File: src/rtl/video_capture.sv
// Video capture front end: registers the sync inputs, frames pixels with a
// four-state capture FSM, scales each colour channel to OUT_W bits and queues
// {R,G,B, sof, sol} in a small FIFO drained by a valid/ready consumer.
module video_capture #(
    parameter int COLOR_W    = 3,
    parameter int OUT_W      = 8,
    parameter int SCALE_MODE = 0,
    parameter int FIFO_DEPTH = 16,
    parameter int NUM_FRAMES = 0
) (
    input  logic               clock,
    input  logic               reset,
    input  logic               enable,
    input  logic               HSYNC_n,
    input  logic               VSYNC_n,
    input  logic [COLOR_W-1:0] VIDEO_R,
    input  logic [COLOR_W-1:0] VIDEO_G,
    input  logic [COLOR_W-1:0] VIDEO_B,
    output logic               pix_valid,
    input  logic               pix_ready,
    output logic [3*OUT_W-1:0] pix_data,
    output logic               pix_sof,
    output logic               pix_sol,
    output logic [15:0]        frame_count,
    output logic               overflow,
    output logic               done
);

    localparam int AW = $clog2(FIFO_DEPTH);
    localparam int DW = 3*OUT_W + 2;
    localparam logic [AW:0] FULL_CNT = (AW+1)'(FIFO_DEPTH);

    typedef enum logic [1:0] {IDLE, WAIT_VS, CAPTURE, DONE} state_t;

    state_t state_q, state_d;

    // Stage 1: registered syncs, their previous values, aligned colour
    logic               hs_q, hs_d, vs_q, vs_d;
    logic               hs_prev_q, hs_prev_d, vs_prev_q, vs_prev_d;
    logic [COLOR_W-1:0] r1_q, r1_d, g1_q, g1_d, b1_q, b1_d;
    logic               sof_pend_q, sof_pend_d, sol_pend_q, sol_pend_d;
    logic [15:0]        frame_count_q, frame_count_d;

    // Stage 2: scaled pixel waiting to be written into the FIFO
    logic               s2_push_q, s2_push_d;
    logic [3*OUT_W-1:0] s2_data_q, s2_data_d;
    logic               s2_sof_q, s2_sof_d, s2_sol_q, s2_sol_d;

    // FIFO bookkeeping
    logic [AW-1:0]      wr_ptr_q, wr_ptr_d, rd_ptr_q, rd_ptr_d;
    logic [AW:0]        count_q, count_d;
    logic               overflow_q, overflow_d;
    logic [DW-1:0]      fifo_mem [FIFO_DEPTH];
    logic [DW-1:0]      head;

    logic vs_rise, vs_fall, hs_rise, capture_push, enter_capture;
    logic fifo_full, fifo_pop, fifo_wr;

    logic [COLOR_W-1:0] chan_in  [3];
    logic [OUT_W-1:0]   chan_out [3];

    // Widen one channel: zero-fill shift, or MSB-first replication of the input bits
    function automatic logic [OUT_W-1:0] scale_chan(input logic [COLOR_W-1:0] c);
        logic [OUT_W-1:0] r;
        r = OUT_W'(c) << (OUT_W - COLOR_W);
        if (SCALE_MODE == 1) begin
            for (int j = 0; j < OUT_W; j++) begin
                r[OUT_W-1-j] = c[COLOR_W-1-(j % COLOR_W)];
            end
        end
        return r;
    endfunction

    assign chan_in[0] = r1_q;
    assign chan_in[1] = g1_q;
    assign chan_in[2] = b1_q;

    generate
        for (genvar gi = 0; gi < 3; gi++) begin : g_scale
            assign chan_out[gi] = scale_chan(chan_in[gi]);
        end
    endgenerate

    assign vs_rise = vs_q & ~vs_prev_q;
    assign vs_fall = ~vs_q & vs_prev_q;
    assign hs_rise = hs_q & ~hs_prev_q;

    // FSM state register
    always_ff @(posedge clock) begin
        if (reset) state_q <= IDLE;
        else       state_q <= state_d;
    end

    // FSM next state and frame counting; enable low aborts to IDLE except in DONE
    always_comb begin
        state_d       = state_q;
        frame_count_d = frame_count_q;
        case (state_q)
            IDLE: begin
                if (enable) state_d = WAIT_VS;
            end
            WAIT_VS: begin
                if (!enable)     state_d = IDLE;
                else if (vs_rise) state_d = CAPTURE;
            end
            CAPTURE: begin
                if (!enable) begin
                    state_d = IDLE;
                end else if (vs_fall) begin
                    frame_count_d = frame_count_q + 16'd1;
                    if (NUM_FRAMES != 0 && frame_count_d == 16'(NUM_FRAMES))
                        state_d = DONE;
                    else
                        state_d = WAIT_VS;
                end
            end
            DONE: state_d = DONE;
            default: state_d = IDLE;
        endcase
        enter_capture = (state_q == WAIT_VS) && (state_d == CAPTURE);
    end

    // Sync capture, sof/sol tracking, scaling stage and FIFO pointer arithmetic
    always_comb begin
        hs_d      = HSYNC_n;
        vs_d      = VSYNC_n;
        hs_prev_d = hs_q;
        vs_prev_d = vs_q;
        r1_d      = VIDEO_R;
        g1_d      = VIDEO_G;
        b1_d      = VIDEO_B;

        capture_push = (state_q == CAPTURE) && hs_q && vs_q;

        sof_pend_d = sof_pend_q;
        if (enter_capture)     sof_pend_d = 1'b1;
        else if (capture_push) sof_pend_d = 1'b0;

        sol_pend_d = sol_pend_q;
        if (capture_push)  sol_pend_d = 1'b0;
        else if (hs_rise)  sol_pend_d = 1'b1;

        s2_push_d = capture_push;
        s2_data_d = {chan_out[0], chan_out[1], chan_out[2]};
        s2_sof_d  = sof_pend_q;
        s2_sol_d  = sol_pend_q | hs_rise | sof_pend_q;

        // A pop in the same cycle frees the slot, so a full FIFO still accepts
        fifo_full = (count_q == FULL_CNT);
        fifo_pop  = pix_valid & pix_ready;
        fifo_wr   = s2_push_q & (~fifo_full | fifo_pop);

        wr_ptr_d = fifo_wr  ? wr_ptr_q + AW'(1) : wr_ptr_q;
        rd_ptr_d = fifo_pop ? rd_ptr_q + AW'(1) : rd_ptr_q;
        count_d  = count_q;
        if (fifo_wr && !fifo_pop)      count_d = count_q + (AW+1)'(1);
        else if (!fifo_wr && fifo_pop) count_d = count_q - (AW+1)'(1);

        overflow_d = overflow_q | (s2_push_q & fifo_full & ~fifo_pop);
    end

    // Pipeline and FIFO control registers; syncs reset to their inactive (high) level
    always_ff @(posedge clock) begin
        if (reset) begin
            hs_q          <= 1'b1;
            vs_q          <= 1'b1;
            hs_prev_q     <= 1'b1;
            vs_prev_q     <= 1'b1;
            r1_q          <= '0;
            g1_q          <= '0;
            b1_q          <= '0;
            sof_pend_q    <= 1'b0;
            sol_pend_q    <= 1'b0;
            frame_count_q <= '0;
            s2_push_q     <= 1'b0;
            s2_data_q     <= '0;
            s2_sof_q      <= 1'b0;
            s2_sol_q      <= 1'b0;
            wr_ptr_q      <= '0;
            rd_ptr_q      <= '0;
            count_q       <= '0;
            overflow_q    <= 1'b0;
        end else begin
            hs_q          <= hs_d;
            vs_q          <= vs_d;
            hs_prev_q     <= hs_prev_d;
            vs_prev_q     <= vs_prev_d;
            r1_q          <= r1_d;
            g1_q          <= g1_d;
            b1_q          <= b1_d;
            sof_pend_q    <= sof_pend_d;
            sol_pend_q    <= sol_pend_d;
            frame_count_q <= frame_count_d;
            s2_push_q     <= s2_push_d;
            s2_data_q     <= s2_data_d;
            s2_sof_q      <= s2_sof_d;
            s2_sol_q      <= s2_sol_d;
            wr_ptr_q      <= wr_ptr_d;
            rd_ptr_q      <= rd_ptr_d;
            count_q       <= count_d;
            overflow_q    <= overflow_d;
        end
    end

    // FIFO storage write port
    always_ff @(posedge clock) begin
        if (fifo_wr && !reset) fifo_mem[wr_ptr_q] <= {s2_data_q, s2_sof_q, s2_sol_q};
    end

    // Head of queue is shown directly so a pixel is visible the cycle after its write
    assign head        = fifo_mem[rd_ptr_q];
    assign pix_valid   = (count_q != '0);
    assign pix_data    = pix_valid ? head[DW-1:2] : '0;
    assign pix_sof     = pix_valid & head[1];
    assign pix_sol     = pix_valid & head[0];
    assign frame_count = frame_count_q;
    assign overflow    = overflow_q;
    assign done        = (state_q == DONE);

endmodule

File: config.mk
export PLATFORM = asap7
export DESIGN_NAME = video_capture
export DESIGN_NICKNAME = d
export VERILOG_FILES = /design/src/rtl/video_capture.sv
export SDC_FILE = /design/constraint.sdc
export NUM_CORES = 1
export LEC_CHECK = 0
export BUFFER_PORTS_ARGS = -buffer_cell BUFx2_ASAP7_75t_R
export CAP_MARGIN = 0
export CORE_MARGIN = 2.5
export CORE_UTILIZATION = 45
export CORNER = TC
export CTS_BUF_LIST = BUFx8_ASAP7_75t_R
export DETAILED_ROUTE_END_ITERATION = 7
export GPL_TIMING_DRIVEN = 0
export PLACE_DENSITY_LB_ADDON = 0.25
export SYNTH_ARGS = -nofsm -noshare
export SYNTH_HDL_FRONTEND = slang
export SYNTH_SLANG_ARGS = --single-unit
File: constraint.sdc
# times in ps, capacitances in fF
create_clock -name clock -period 330 [get_ports clock]
set_input_delay 16.5 -clock clock [delete_from_list [all_inputs] [get_ports clock]]
set_output_delay 16.5 -clock clock [all_outputs]
set_load 2 [all_outputs]
==> reports/qor.yml, run 1 <==
floorplanning:
  fp.dieW_microns: 23.9
  core-area_sq_um: 351
  start_util_pct: 45.7
  row_count: 69
  io_pins: 60
  die-area_sq_um: 571
  die_y_microns: 23.9
cells_and_area:
  nFillCells: 1782
  syn_to_final_growth_pct: 15.3
  drive_gt1_share_pct: 41.9
  n_antenna_cell: 0
  finish.instance_area_sq_um: 185
  nNetsFinal: 1412
  utilization_pct: 52.7
drt:
  wire_per_inst_microns: 2.45
  vias: 11449
  drtPass1Iterations: 5
  wl_m2_microns: 1530
  wl_m4_microns: 392
  ant_nets: 0
  viasPerCell: 7.35
  post-route-drc-count: 0
  wl_m3_microns: 1780
  routed_wl_microns: 3820
  drtIter0Drc: 312
logic_synthesis:
  yosysTopAreaCell: "DFFHQNx1"
  avgSynthCellArea_sq_um: 0.130
  ys_seq_area_share_pct: 43.4
  synthTopCellsByArea: "DFFHQNx1 43%, NAND2x1 10%, AOI21x1 6.9%, OA211x2 6.5%, AND2x2 5.8%"
  ys.flop_type: "DFFHQNx1"
  syn_area_sq_um: 161
  synth_cell_types: 37
  ys_seq_elements: 239
  async_flop_share_pct: 0
  syn_inst: 1237
  synthTopCellsByCount: "239 x DFFHQNx1, 189 x NAND2x1, 127 x INVx1"
  yosys_warnings: 1
  synth_top_area_share_pct: 43.4
  synthMostInstantiatedCell: "DFFHQNx1"
placement:
  port-buffer-count: 43
  place_congestion: 0.598
  postPlaceCellArea_sq_um: 168
  dp_hpwl_microns: 2710
timing:
  slew_headroom_pct: 74.8
  fin_crit_sh_pct: 115
  tightest_slew_ps: 80.6
  maxSlewViolCount: 0
  finalHoldViolations: 0
  skew_ps: 6.62
  rsz0062_at_grt: "yes"
  fin_crit_ps: 381
  fmax_mhz: 2630
  fin_ws_ps: -50.6
  setup_viol: 13
critical_path:
  path_class: "register to output pin"
  start_kind: "register"
  cp-end-kind: "output pin"
  cp.arrival_ps: 364
  cp.required_ps: 314
  worst-path-max-fanout: 6
clock_network:
  cts.clk_slew.worst_paths_ps: 15
  clk_latency_ps: 87
  cts.sinks: 239
  htreeDepth: 1
  clk_root_buffer_cell: "BUFx8"
  numCtsBuffers: 30
  tritoncts: "built"
  clk_path_buf_depth: 3
power_and_ir_drop:
  power_density_mw_per_mm2: 14000
  finalPower_mw: 2.59
  max-vdd-ir-drop_mv: 6.83
  p_leak_nw: 200
global_routing:
  grt_pass1_wl_microns: 5640
  grt-ovfl-total: 0
  grt_pass1_vias: 10106
  grt_usage_pct: 7.83
  grt_max_degree: 16
run:
  max_cap_violations: 0
hold_path:
  min_path_type: "primary input to register"
run_status:
  violations: "negative setup slack"
  status: "finished, violations left"
## sequential cells by signal (all words and copies together), names as in the netlist, named ones only
signal,cells
count_q,5
state_q,2
rd_ptr_q,4
g1_q,3
s2_data_q,9
vs_prev_q,1
frame_count,16
s2_sof_q,1
r1_q,3
vs_prev_d,1
overflow,1
b1_q,3
hs_prev_d,1
hs_prev_q,1
s2_push_q,1
s2_sol_q,1
s2_sof_d,1
fifo_mem,176
sol_pend_q,1
wr_ptr_q,4
## metrics by stage
stage          worst slack, ps  instances  hold slack, ps  setup TNS, ps
6_report                 -50.6       1557            5.71           -540
3_5_place_dp             -57.9       1432            39.4           -290
5_1_grt                  -58.0       1557           0.566           -660
3_3_place_gp             -54.1       1432            39.5           -271
4_1_cts                  -49.5       1552           0.325           -545
2_1_floorplan            -36.8       1251            22.5          -74.6
## what timing repair did
action / 4_1_cts / 5_1_grt
setup endpoints to repair: 14 / 14
pin swaps: 21 / 15
gates cloned: 2 / 5
hold buffers: 50 / 0
hold endpoints to repair: 31 / 0
setup buffers: 12 / 1
resized for setup: 82 / 16
## per-layer routing
layer / vias to the layer above / global-route usage, % / part of all wire, %
M6: 0 / 0 / 0
M1: 4391 / - / -
M7: - / 0 / 0
M2: 6312 / 18.7 / 40
M3: 646 / 15.4 / 47
M5: 0 / 1.45 / 3.1
M4: 100 / 2.40 / 10
## final cells by class
type                       count  area (sq um)  share of cell area (%)
tap                          138          4.02                    2.17
timing repair buffer         113          9.62                    5.20
inverter                     128          5.69                    3.07
buffer                       106          10.6                    5.70
multi-input combinational    762          77.0                    41.6
sequential                   239          69.7                    37.7
clock buffer                  40          7.00                    3.78
tie                           15         0.656                   0.354
clock inverter                16         0.831                   0.449
## worst paths after layout
kind	from	to	slack, ps	cells past startpoint
setup / recovery	register	pix_data[14]	-51	6
hold / removal	VSYNC_n	vs_prev_d	6	5
setup reg to reg	count_q[2]	count_q[3]	-13	11
hold reg to reg	b1_q[1]	s2_data_q[6]	46	1
## where the power goes
group	switching [mW]	total, mW	internal [mW]
registers	0.0276	0.926	0.898
clock network	0.314	0.732	0.418
logic	0.406	0.935	0.529
## cell families after synthesis
| family | Yosys count | share of synthesized area, % |
|---|---|---|
| simple gates | 448 | 25.2 |
| compound gates | 300 | 21.2 |
| flops | 239 | 43.4 |
| buf+inv | 235 | 8.69 |
| xor+xnor | 12 | 1.24 |
| fa+ha+maj | 2 | 0.254 |
| other cells | 1 | 0.0272 |
## placed cells by master, fill, tap and decap left out, types with 3 or more instances in the layout
cell	count
AND2x2	107
AND2x4	3
AND3x1	31
AND4x1	5
AND4x2	5
AO21x1	6
AO33x2	11
AOI21x1	95
BUFx12f	10
BUFx2	148
BUFx3	31
BUFx4f	11
BUFx6f	19
BUFx8	40
DFFHQNx1	238
INVx1	134
INVx2	7
NAND2x1	189
NOR2x1	16
OA211x2	90
OA21x2	88
OAI21x1	5
OR2x2	6
OR3x1	54
OR4x1	12
OR5x1	11
TIELOx1	15
XNOR2x1	5
XNOR2x2	5
## critical path, stage by stage (launching register included)
cell and delay (ps):
DFFHQNx2 80, BUFx6f 34, BUFx12f 20, OA211x2 35
OR3x1 39, AO33x2 46, BUFx6f 19
No activity file was read; power rests on OpenSTA's default activity.
==> run 2: changes to the inputs <==
--- a/config.mk
+++ b/config.mk
@@ -7,7 +7,6 @@
 export LEC_CHECK = 0
 export BUFFER_PORTS_ARGS = -buffer_cell BUFx2_ASAP7_75t_R
 export CAP_MARGIN = 0
-export CORE_MARGIN = 2.5
 export CORE_UTILIZATION = 45
 export CORNER = TC
 export CTS_BUF_LIST = BUFx8_ASAP7_75t_R
==> reports/qor.yml, run 2 (same netlist as run 1, synthesis figures left out) <==
hold_path:
  min_path_type: "primary input to register"
  hp-start: "enable"
  holdPathStages: 6
power_and_ir_drop:
  finalPower_mw: 2.62
  power_density_mw_per_mm2: 14100
  max-vdd-ir-drop_mv: 5.71
  p_leak_nw: 203
cells_and_area:
  largest_register: "fifo_mem"
  nNetsFinal: 1425
  n_antenna_cell: 0
  drive_gt1_share_pct: 42.4
  final_cell_mix: "238 x DFFHQNx1, 188 x NAND2x1, 150 x BUFx2, 132 x INVx1, 107 x AND2x2"
  final_common_cell: "DFFHQNx1"
  largest_reg_flops: 176
  utilization_pct: 53.1
  syn_to_final_growth_pct: 16.0
  final_cells: 1566
timing:
  finalHoldViolations: 0
  maxSlewViolCount: 0
  fin_ws_ps: -53.6
  skew_ps: 7.18
  setup_viol: 13
  tightest_slew_ps: 83.1
  slew_headroom_pct: 74.0
  fin_crit_ps: 384
  rsz0062_at_grt: "yes"
  fin_crit_sh_pct: 116
  fmax_mhz: 2610
critical_path:
  worst-path-max-fanout: 10
  crit_slowest_cell: "DFFHQNx1"
  path_class: "register to output pin"
  crit_chain: "BUFx6f -> BUFx12f -> BUFx12f -> NAND2x1 -> OA211x2 -> OR3x1 -> AO33x2 -> BUFx6f"
  r2r_start: "count_q[1]"
  rrSetupSlack_ps: -14
  cp-end-kind: "output pin"
  start_kind: "register"
  reg2reg_depth: 11
  cp.arrival_ps: 367
  max_stage_delay_ps: 55
  cp.required_ps: 314
clock_network:
  clk_latency_ps: 87
  clk_path_buf_depth: 3
  tritoncts: "built"
  clk_root_buffer_cell: "BUFx8"
  numCtsBuffers: 29
  cts.clk_slew.worst_paths_ps: 16
  cts.sinks: 239
  htreeDepth: 1
drt:
  ant_nets: 0
  viasPerCell: 7.32
  drtIter0Drc: 306
  wire_per_inst_microns: 2.45
  vias: 11459
  routed_wl_microns: 3830
  post-route-drc-count: 0
  drtPass1Iterations: 4
placement:
  port-buffer-count: 43
  dp_cells: 1432
  dp_hpwl_microns: 2650
  place_congestion: 0.607
run_status:
  violations: "negative setup slack"
  status: "finished, violations left"
floorplanning:
  die-area_sq_um: 436
  core-area_sq_um: 351
  die_y_microns: 20.9
  row_count: 69
  start_util_pct: 45.7
  fp.dieW_microns: 20.9
  io_pins: 60
global_routing:
  grt-ovfl-total: 0
  grt_usage_pct: 10.5
  grt_pass1_vias: 10036
  grt_max_degree: 16
  grt_pass1_wl_microns: 5670
run:
  max_cap_violations: 0
[run 2: changes by cell type in the layout (fill, tap and decap cells not counted), sizes merged]
cell / change
BUF: +13
INV: -4
[run 2: what timing repair did]
| item | in CTS | in global routing |
|---|---|---|
| endpoints found under the hold margin | 29 | 0 |
| setup buffers | 18 | 5 |
| resized for setup | 89 | 22 |
| pin swaps | 15 | 19 |
| setup endpoints to repair | 14 | 14 |
| hold buffers | 52 | 0 |
| cloned | 10 | 0 |
[run 2: report_power, final]
group	leakage (nW)	internal, mW	total, mW	switching [mW]
sequential	51.9	0.898	0.921	0.0227
combinational	141	0.552	0.971	0.419
clock	10.0	0.415	0.728	0.313
[run 2: final timing paths]
check                 endpoint
setup reg to reg    count_q[3]
hold reg to reg   s2_data_q[6]
setup / recovery   pix_data[7]
hold / removal      state_q[0]
[run 2: critical path: cells and delay by family (launching register included)]
| kind | cells | cell delay, ps |
|---|---|---|
| buf+inv | 4 | 93 |
| compound gates | 2 | 79 |
| flops | 1 | 55 |
| simple gates | 2 | 44 |
[run 2: cell type report]
type | instances | area [sq um]
fillers | 1792 | 165
multi-input cells | 762 | 77.1
flip-flops and latches | 239 | 69.7
repair buffers | 125 | 10.9
plain buffers | 107 | 10.7
clock buffers | 40 | 7.00
inverters | 128 | 5.69
well taps | 138 | 4.02
tie cells | 15 | 0.656
clock inverters | 11 | 0.583
repair inverters | 1 | 0.0583
[run 2: through the flow]
stage          TNS (ps)  hold WS, ps  cell area, sq um  setup WS, ps
2_1_floorplan     -74.6         22.5               161         -36.8
3_3_place_gp       -199         39.4               168         -53.6
3_5_place_dp       -220         39.6               168         -56.7
4_1_cts            -530         2.42               185         -48.3
5_1_grt            -731         4.20               186         -63.4
6_report           -592         8.19               186         -53.6
[run 2: routing by layer]
| layer | routed length [microns] | vias up | track usage [%] | part of all wire [%] |
|---|---|---|---|---|
| M7 | 3 | - | 0 | 0.078 |
| M6 | 0 | 2 | 0 | 0 |
| M5 | 100 | 4 | 1.93 | 2.6 |
| M4 | 311 | 87 | 1.88 | 8.1 |
| M3 | 1860 | 654 | 21.5 | 49 |
| M2 | 1550 | 6296 | 25.4 | 40 |
| M1 | - | 4416 | - | - |
